<file path="src/rtl/uart_tx_frame.sv">
// Configurable UART transmitter: 5..MAX_DW data bits, optional parity, 1/2 stop bits,
// line break and a 16x oversampling prescaler. One character per valid/ready accept.
module uart_tx_frame #(
  parameter int MAX_DW = 9,
  parameter int DIV_W  = 16
) (
  input  logic              clk,
  input  logic              rst,
  input  logic              cfg_txen,
  input  logic [DIV_W-1:0]  cfg_div,
  input  logic [3:0]        cfg_dbits,
  input  logic              cfg_par_en,
  input  logic              cfg_par_odd,
  input  logic              cfg_nstop,
  input  logic              cfg_break,
  input  logic              tx_valid,
  input  logic [MAX_DW-1:0] tx_data,
  output logic              tx_ready,
  output logic              tx_busy,
  output logic              tx_done,
  output logic              uart_txd
);

  typedef enum logic [2:0] {
    ST_IDLE,
    ST_START,
    ST_DATA,
    ST_PARITY,
    ST_STOP,
    ST_BREAK
  } state_t;

  state_t              state_reg;
  logic [MAX_DW-1:0]   data_reg;
  logic [3:0]          dbits_reg;
  logic                par_en_reg;
  logic                par_bit_reg;
  logic                nstop_reg;
  logic                brk_reg;
  logic [DIV_W-1:0]    presc_reg;
  logic [3:0]          tick_cnt_reg;
  logic [3:0]          bit_cnt_reg;
  logic                stop_cnt_reg;
  logic                txd_reg;
  logic                busy_reg;

  logic [3:0]          dbits_clamped;
  logic [MAX_DW-1:0]   data_mask;
  logic                par_next;
  logic                tick;
  logic                bit_end;
  logic                accept;
  logic                last_data;
  logic                last_stop;

  always_comb begin
    dbits_clamped = cfg_dbits;
    if (cfg_dbits < 4'd5)
      dbits_clamped = 4'd5;
    else if (cfg_dbits > 4'(MAX_DW))
      dbits_clamped = 4'(MAX_DW);
  end

  // Parity covers only the data bits that will actually be sent.
  genvar gi;
  generate
    for (gi = 0; gi < MAX_DW; gi = gi + 1) begin : g_mask
      assign data_mask[gi] = (4'(gi) < dbits_clamped);
    end
  endgenerate

  assign par_next  = (^(tx_data & data_mask)) ^ cfg_par_odd;

  // >= keeps the prescaler from running away if cfg_div shrinks mid-count.
  assign tick      = (presc_reg >= cfg_div);
  assign bit_end   = tick && (tick_cnt_reg == 4'd15);
  assign last_data = (bit_cnt_reg == (dbits_reg - 4'd1));
  assign last_stop = (stop_cnt_reg == nstop_reg);

  assign tx_ready  = (state_reg == ST_IDLE) & cfg_txen & ~cfg_break & ~rst;
  assign accept    = tx_valid & tx_ready;
  assign tx_done   = (state_reg == ST_STOP) & bit_end & last_stop & ~brk_reg & ~rst;
  assign tx_busy   = busy_reg;
  assign uart_txd  = txd_reg;

  always_ff @(posedge clk) begin
    if (rst) begin
      state_reg    <= ST_IDLE;
      data_reg     <= '0;
      dbits_reg    <= 4'd0;
      par_en_reg   <= 1'b0;
      par_bit_reg  <= 1'b0;
      nstop_reg    <= 1'b0;
      brk_reg      <= 1'b0;
      presc_reg    <= '0;
      tick_cnt_reg <= 4'd0;
      bit_cnt_reg  <= 4'd0;
      stop_cnt_reg <= 1'b0;
      txd_reg      <= 1'b1;
      busy_reg     <= 1'b0;
    end else begin
      if (state_reg != ST_IDLE) begin
        if (tick) begin
          presc_reg    <= '0;
          tick_cnt_reg <= tick_cnt_reg + 4'd1;
        end else begin
          presc_reg    <= presc_reg + DIV_W'(1);
        end
      end

      case (state_reg)
        ST_IDLE: begin
          if (cfg_break) begin
            state_reg    <= ST_BREAK;
            txd_reg      <= 1'b0;
            busy_reg     <= 1'b1;
            brk_reg      <= 1'b1;
            presc_reg    <= '0;
            tick_cnt_reg <= 4'd0;
          end else if (accept) begin
            state_reg    <= ST_START;
            data_reg     <= tx_data & data_mask;
            dbits_reg    <= dbits_clamped;
            par_en_reg   <= cfg_par_en;
            par_bit_reg  <= par_next;
            nstop_reg    <= cfg_nstop;
            brk_reg      <= 1'b0;
            presc_reg    <= '0;
            tick_cnt_reg <= 4'd0;
            bit_cnt_reg  <= 4'd0;
            stop_cnt_reg <= 1'b0;
            txd_reg      <= 1'b0;
            busy_reg     <= 1'b1;
          end
        end

        ST_START: begin
          if (bit_end) begin
            state_reg   <= ST_DATA;
            txd_reg     <= data_reg[0];
            bit_cnt_reg <= 4'd0;
          end
        end

        ST_DATA: begin
          if (bit_end) begin
            if (last_data) begin
              if (par_en_reg) begin
                state_reg <= ST_PARITY;
                txd_reg   <= par_bit_reg;
              end else begin
                state_reg    <= ST_STOP;
                txd_reg      <= 1'b1;
                stop_cnt_reg <= 1'b0;
              end
            end else begin
              data_reg    <= data_reg >> 1;
              txd_reg     <= data_reg[1];
              bit_cnt_reg <= bit_cnt_reg + 4'd1;
            end
          end
        end

        ST_PARITY: begin
          if (bit_end) begin
            state_reg    <= ST_STOP;
            txd_reg      <= 1'b1;
            stop_cnt_reg <= 1'b0;
          end
        end

        ST_STOP: begin
          if (bit_end) begin
            if (last_stop) begin
              state_reg <= ST_IDLE;
              busy_reg  <= 1'b0;
              brk_reg   <= 1'b0;
            end else begin
              stop_cnt_reg <= 1'b1;
            end
          end
        end

        ST_BREAK: begin
          // Release only on a bit boundary, then one mark bit before idle.
          if (bit_end && !cfg_break) begin
            state_reg    <= ST_STOP;
            txd_reg      <= 1'b1;
            nstop_reg    <= 1'b0;
            stop_cnt_reg <= 1'b0;
          end
        end

        default: begin
          state_reg <= ST_IDLE;
          txd_reg   <= 1'b1;
          busy_reg  <= 1'b0;
        end
      endcase
    end
  end

endmodule

</file>
<file path="config.mk">
export PLATFORM = ihp-sg13g2
export DESIGN_NAME = uart_tx_frame
export DESIGN_NICKNAME = d
export VERILOG_FILES = /design/src/rtl/uart_tx_frame.sv
export SDC_FILE = /design/constraint.sdc
export NUM_CORES = 1
export LEC_CHECK = 0
export BUFFER_PORTS_ARGS = -buffer_cell sg13g2_buf_2
export CAP_MARGIN = 5
export CORE_MARGIN = 18
export CORE_UTILIZATION = 54
export CTS_CLUSTER_DIAMETER = 150
export CTS_CLUSTER_SIZE = 5
export DETAILED_ROUTE_END_ITERATION = 8
export PLACE_DENSITY_LB_ADDON = 0.2
export SLEW_MARGIN = 20
export SYNTH_ARGS = -nofsm -noshare
export SYNTH_HDL_FRONTEND = slang
export SYNTH_SLANG_ARGS = --single-unit
</file>
<file path="constraint.sdc">
create_clock -name clk -period 1.8 [get_ports clk]
set_clock_uncertainty 0.05 [all_clocks]
set_input_delay 0.36 -clock clk [delete_from_list [all_inputs] [get_ports clk]]
set_output_delay 0.36 -clock clk [all_outputs]
set_load 0.05 [all_outputs]
</file>
==> impl_metrics.ini, run 1 <==
[timing]
post_layout_worst_setup_margin_ps = -265
final-setup-viol-count = 1
fanout_violations = 0
maxClockFrequency_ghz = 0.484
worst_slew_pin_slew_ps = 210
timing_hold_violations_final = 0
setup_repair_after_global_routing_missed_its_margin = true
period_minus_slack_ps = 2060
fin_crit_sh = 1.15
slew-limit-headroom = 0.916
drv_slew = 0

[setup_path]
timing.reg2reg.setup_slack_ps = 30
setup.worst_path.class = input port to output port
r2r.worst_path.cells = 11
crit_required_ps = 1390
cp-end-kind = output port
cp-start-kind = input port
worst-endpoint-arrival_ps = 1650
reg2reg_from = presc_reg[14]$_SDFF_PP0_
crit_path_start = cfg_div[15]
path_max_fanout = 2

[global_route]
number_of_global_route_vias_before_repair = 3321
grt_util_all_layers = 0.0825
grt_antenna_before_repair = 0
grt_first_pass_wirelength_mm = 19.6
grt-ovfl-total = 0
grt_max_degree = 9

[synth]
synth.cell_area_mm2 = 0.00617
synthesis.area_per_instance_um2 = 14.1
ys_seq_elements = 47
fraction_of_the_yosys_area_taken_by_sequential_cells = 0.373
netlist-cell-type-count = 35
synthesis.yosys.warnings = 1
synthesis.instances = 439

[clock_network]
cts_root_buf = sg13g2_buf_4
cts_hold_buffers = 0
clkTransAtPathRegs_ps = 50
clock_sinks = 47
cts_tree = done
clkLatencyLatePin_ps = 230
cts-buffers-inserted = 9
ctsLongestPathBuffers = 2
cts.htree.levels = 3

[power]
power.ir.vdd_worst_v = 0.00362
power_density_mw_per_mm2 = 404
total_leakage_power_nw = 279

[placed_design]
place_worst_setup_slack_ps = -262
place_hpwl_mm = 9.37
place_congestion = 0.498
io_buffer_count = 40
placedCellCount = 559
dpl_cell_area_mm2 = 0.00703

[hold_path]
hold_start = cfg_par_en
worst_hold_path_depth = 3
worst_hold_path_type = input port to flip-flop

[routing]
detail-route-antenna-nets = 0
avgRoutedWirePerCell_um = 20.5
drt_iter0_markers = 275
post-route-drc-count = 0
drt_pre_antenna_iters = 4
detail_route.vias_per_cell = 5.92
drt_wl_total_mm = 11.8
dr_total_vias = 3413

[floorplan]
core.rowCount = 28
effective_utilization_at_floorplan = 0.547
floorplan.die_area_mm2 = 0.0204
die_width_um = 143
die_h_um = 143
ios = 41
num_tap_cells = 0
design.core.area_mm2 = 0.0113

[cells_and_area]
flip_flop_count_of_the_largest_register_all_copies_and_words_added = 16
commonest_cells_after_routing_fill_and_taps_aside = sg13g2_buf_1, sg13g2_tiehi, sg13g2_a21oi_1, sg13g2_buf_2, sg13g2_dfrbpq_1
commonest_non_fill_non_tap_cell_in_the_layout = sg13g2_buf_1
final_nets = 615
stdcell_area_mm2 = 0.00732
finish.cell_count_without_fillers = 577
antenna_cells_inserted = 0
syn_to_final_growth_pct = 18.5
core_util_final = 0.649
final.fill_count = 607
fraction_of_final_layout_cells_with_drive_strength_greater_than_1 = 0.137

[status]
failing_checks = negative setup slack
status = complete, but fails checks

[job]
timing.max_cap.violations = 0
## repair_timing
item / 4_1_cts / 5_1_grt
pin swaps: 0 / 7
setup buffers: 0 / 9
gates resized for setup: 1 / 14
endpoints found under the setup margin: 1 / 29
## synth_stat cells, drive strengths merged
cell type / n / area (um^2)
tiehi: 1 / 7.26
a22oi: 10 / 108
or4: 2 / 29.0
nor4: 6 / 87.1
inv: 20 / 109
buf: 36 / 421
a21o: 6 / 76.2
nor2: 39 / 287
nand2b: 11 / 99.8
mux2: 5 / 90.7
nor3: 35 / 347
xnor2: 8 / 116
nor2b: 20 / 189
nand3b: 6 / 76.2
a221oi: 16 / 232
or3: 2 / 25.4
and3: 3 / 38.1
or2: 3 / 27.2
a21oi: 46 / 417
and2: 13 / 118
o21ai: 37 / 336
xor2: 10 / 145
dfrbpq: 47 / 2300
and4: 1 / 14.5
nand4: 9 / 98.0
nand3: 19 / 172
nand2: 28 / 203
## worst max-delay path, cell delays in order
cell and delay (ps):
sg13g2_buf_2 70, sg13g2_xor2_1 110, sg13g2_nor4_2 180, sg13g2_nand4_1 150, sg13g2_a221oi_1 140, sg13g2_or3_1 150, sg13g2_nand4_1 190, sg13g2_nor4_2 170
sg13g2_buf_8 140
## per-stage QoR
step | setup TNS [ps] | power [mW] | hold slack [ps]
final | -265 | 2.95 | 259
after global routing | -1120 | 3.12 | 229
after CTS | -273 | 2.95 | 253
after detailed placement | -3980 | 2.52 | 246
after global placement | -2380 | 2.51 | 238
after floorplan | -319 | 2.25 | 225
## final timing paths
kind | to
min reg2reg | dbits_reg[3]$_SDFFE_PP0P_
max reg2reg | stop_cnt_reg$_SDFFE_PP0P_
min | par_en_reg$_SDFFE_PP0P_
max | tx_done
## power by group
part           internal, mW  total, mW  switching (mW)
Combinational         0.395      0.977           0.583
Sequential             1.51       1.55          0.0415
Clock                 0.186      0.422           0.236
## metal layers
layer,track usage,vias to the layer above,share of wire,routed length (um)
Metal1,-,1814,-,-
Metal2,0.225,1495,0.54,6350
Metal3,0.117,101,0.41,4860
Metal4,0.000461,3,0.051,598
Metal5,0,-,0.0019,23
## layout make-up
cell class	instances	area, um^2	area share
Tie cell	47	341	0.0466
Multi-Input combinational cell	335	3370	0.460
Timing Repair Buffer	118	1060	0.145
Clock buffer	9	131	0.0179
Sequential cell	47	2310	0.315
Inverter	20	109	0.0149
Clock inverter	1	5.44	0.000744
## cell families (layout without fill, tap and decap cells)
family | count (synthesis) | in the layout | share of synthesized area
flip-flops | 47 | 47 | 0.373
multiplexers | 5 | 5 | 0.0147
other | 1 | 47 | 0.00118
AND/OR/NAND/NOR | 197 | 197 | 0.293
XOR/XNOR | 18 | 18 | 0.0423
buffers and inverters | 56 | 148 | 0.0858
AO/OA/AOI/OAI | 115 | 115 | 0.190
Note: power is estimated with default switching activity, not from simulation.
==> run 2: changes to the inputs <==
--- a/config.mk
+++ b/config.mk
@@ -7,6 +7,7 @@
 export LEC_CHECK = 0
 export BUFFER_PORTS_ARGS = -buffer_cell sg13g2_buf_2
 export CAP_MARGIN = 5
+export CORE_ASPECT_RATIO = 1.4
 export CORE_MARGIN = 18
 export CORE_UTILIZATION = 54
 export CTS_CLUSTER_DIAMETER = 150
==> impl_metrics.ini, run 2 (synthesis gave the netlist of run 1 again) <==
[global_route]
grt-ovfl-total = 0
number_of_global_route_vias_before_repair = 3349
grt_max_degree = 9
grt_antenna_before_repair = 0
grt_first_pass_wirelength_mm = 19.8
grt_util_all_layers = 0.0845

[floorplan]
die_width_um = 126
floorplan.die_area_mm2 = 0.0205
num_tap_cells = 0
ios = 41
design.core.area_mm2 = 0.0112
effective_utilization_at_floorplan = 0.551
die_h_um = 163
core.rowCount = 33

[routing]
avgRoutedWirePerCell_um = 20.9
drt_wl_total_mm = 12.0
detail-route-antenna-nets = 0
drt_iter0_markers = 253
dr_total_vias = 3409
drt_pre_antenna_iters = 4
routed-wl-metal3_mm = 4.70
routedLengthmetal2_mm = 6.64
dr_wl_metal4_um = 672
post-route-drc-count = 0
detail_route.vias_per_cell = 5.94

[cells_and_area]
antenna_cells_inserted = 0
final.fill_count = 621
commonest_non_fill_non_tap_cell_in_the_layout = sg13g2_buf_1
seq_area_mm2 = 0.00231
final_nets = 612
flip_flop_count_of_the_largest_register_all_copies_and_words_added = 16
core_util_final = 0.649
multi_input_logic_area_mm2 = 0.00337
fraction_of_final_layout_cells_with_drive_strength_greater_than_1 = 0.132
syn_to_final_growth_pct = 17.8
commonest_cells_after_routing_fill_and_taps_aside = sg13g2_buf_1, sg13g2_tiehi, sg13g2_a21oi_1, sg13g2_dfrbpq_1, sg13g2_buf_2

[timing]
setup_repair_after_global_routing_missed_its_margin = true
final-setup-viol-count = 1
slew-limit-headroom = 0.895
final.hold.worst_slack_ps = 253
fanout_violations = 0
post_layout_worst_setup_margin_ps = -241
period_minus_slack_ps = 2040
fin_crit_sh = 1.13
drv_slew = 0
worst_slew_pin_slew_ps = 264
maxClockFrequency_ghz = 0.490
timing_hold_violations_final = 0
final.setup.tns_ps = -241

[clock_network]
cts_root_buf = sg13g2_buf_4
cts_tree = done
cts.htree.levels = 3
clkLatencyLatePin_ps = 240
ctsLongestPathBuffers = 2
clock_sinks = 47
cts_hold_buffers = 0
clkTransAtPathRegs_ps = 40
cts-buffers-inserted = 9

[power]
power.ir.vdd_worst_v = 0.00493
post-layout-total-power_mw = 2.94
power_density_mw_per_mm2 = 405
total_leakage_power_nw = 269

[setup_path]
crit_required_ps = 1390
cp-end-kind = output port
r2r.worst_path.cells = 10
critical_path.reg2reg.endpoint = stop_cnt_reg$_SDFFE_PP0P_
timing.reg2reg.setup_slack_ps = 40
cp-start-kind = input port
worst-endpoint-arrival_ps = 1630
setup.worst_path.class = input port to output port
path_max_fanout = 2
reg2reg_from = presc_reg[12]$_SDFF_PP0_

[hold_path]
min_delay_endpoint = brk_reg$_SDFFE_PP0P_
hold_start = brk_reg$_SDFFE_PP0P_
worst_hold_path_type = flip-flop to flip-flop
worst_hold_path_depth = 2

[status]
failing_checks = negative setup slack
status = complete, but fails checks

[placed_design]
place_congestion = 0.519
io_buffer_count = 40
place_hpwl_mm = 9.71

[job]
timing.max_cap.violations = 0
run 2: metrics by stage:
step / setup WS (ps) / cells / cell area (um^2)
2_1_floorplan: -319 / 485 / 6520
3_3_place_gp: -253 / 555 / 6970
3_5_place_dp: -314 / 555 / 6970
4_1_cts: -274 / 566 / 7120
5_1_grt: -354 / 574 / 7270
6_report: -241 / 574 / 7270
run 2: worst max-delay path by stage:
stage	start	slack (ps)	to	cells past startpoint
2_1_floorplan	cfg_div[15]	-320	tx_done	9
3_3_place_gp	cfg_div[15]	-250	tx_done	9
3_5_place_dp	cfg_div[10]	-310	state_reg[2]$_SDFFE_PP0P_	11
4_1_cts	presc_reg[14]$_SDFF_PP0_	-270	tx_done	8
5_1_grt	presc_reg[15]$_SDFF_PP0_	-350	tx_done	8
6_report	cfg_div[15]	-240	tx_done	9
run 2: layout make-up:
cell class	count	share of cell area
clock buffers	9	0.0180
clock inverters	1	0.000749
inverters	20	0.0150
multi-input cells	335	0.464
flip-flops and latches	47	0.317
tie cells	47	0.0469
repair buffers	115	0.138
run 2: worst max-delay path, stage by stage:
cell             delay [ps]
sg13g2_buf_2             60
sg13g2_xor2_1           110
sg13g2_nor4_2           200
sg13g2_nand4_1          130
sg13g2_a221oi_1         140
sg13g2_or3_1            160
sg13g2_nand4_1          180
sg13g2_nor4_2           150
sg13g2_buf_8            130
run 2: timing repair:
action,CTS,global route
pin swaps,2,15
setup buffers,1,8
endpoints found under the hold margin,0,0
gates cloned,0,0
endpoints found under the setup margin,9,28
resized for setup,2,15
run 2: power by group:
| part | internal, mW | switching (mW) |
|---|---|---|
| logic | 0.383 | 0.583 |
| clock network | 0.186 | 0.230 |
| registers | 1.51 | 0.0462 |
| total | 2.08 | 0.859 |
run 2: metal layers:
layer	GRT usage	vias up	share of wire
Metal2	0.241	1501	0.55
Metal1	-	1811	-
Metal5	0	-	0
Metal3	0.112	97	0.39
Metal4	0.000927	0	0.056
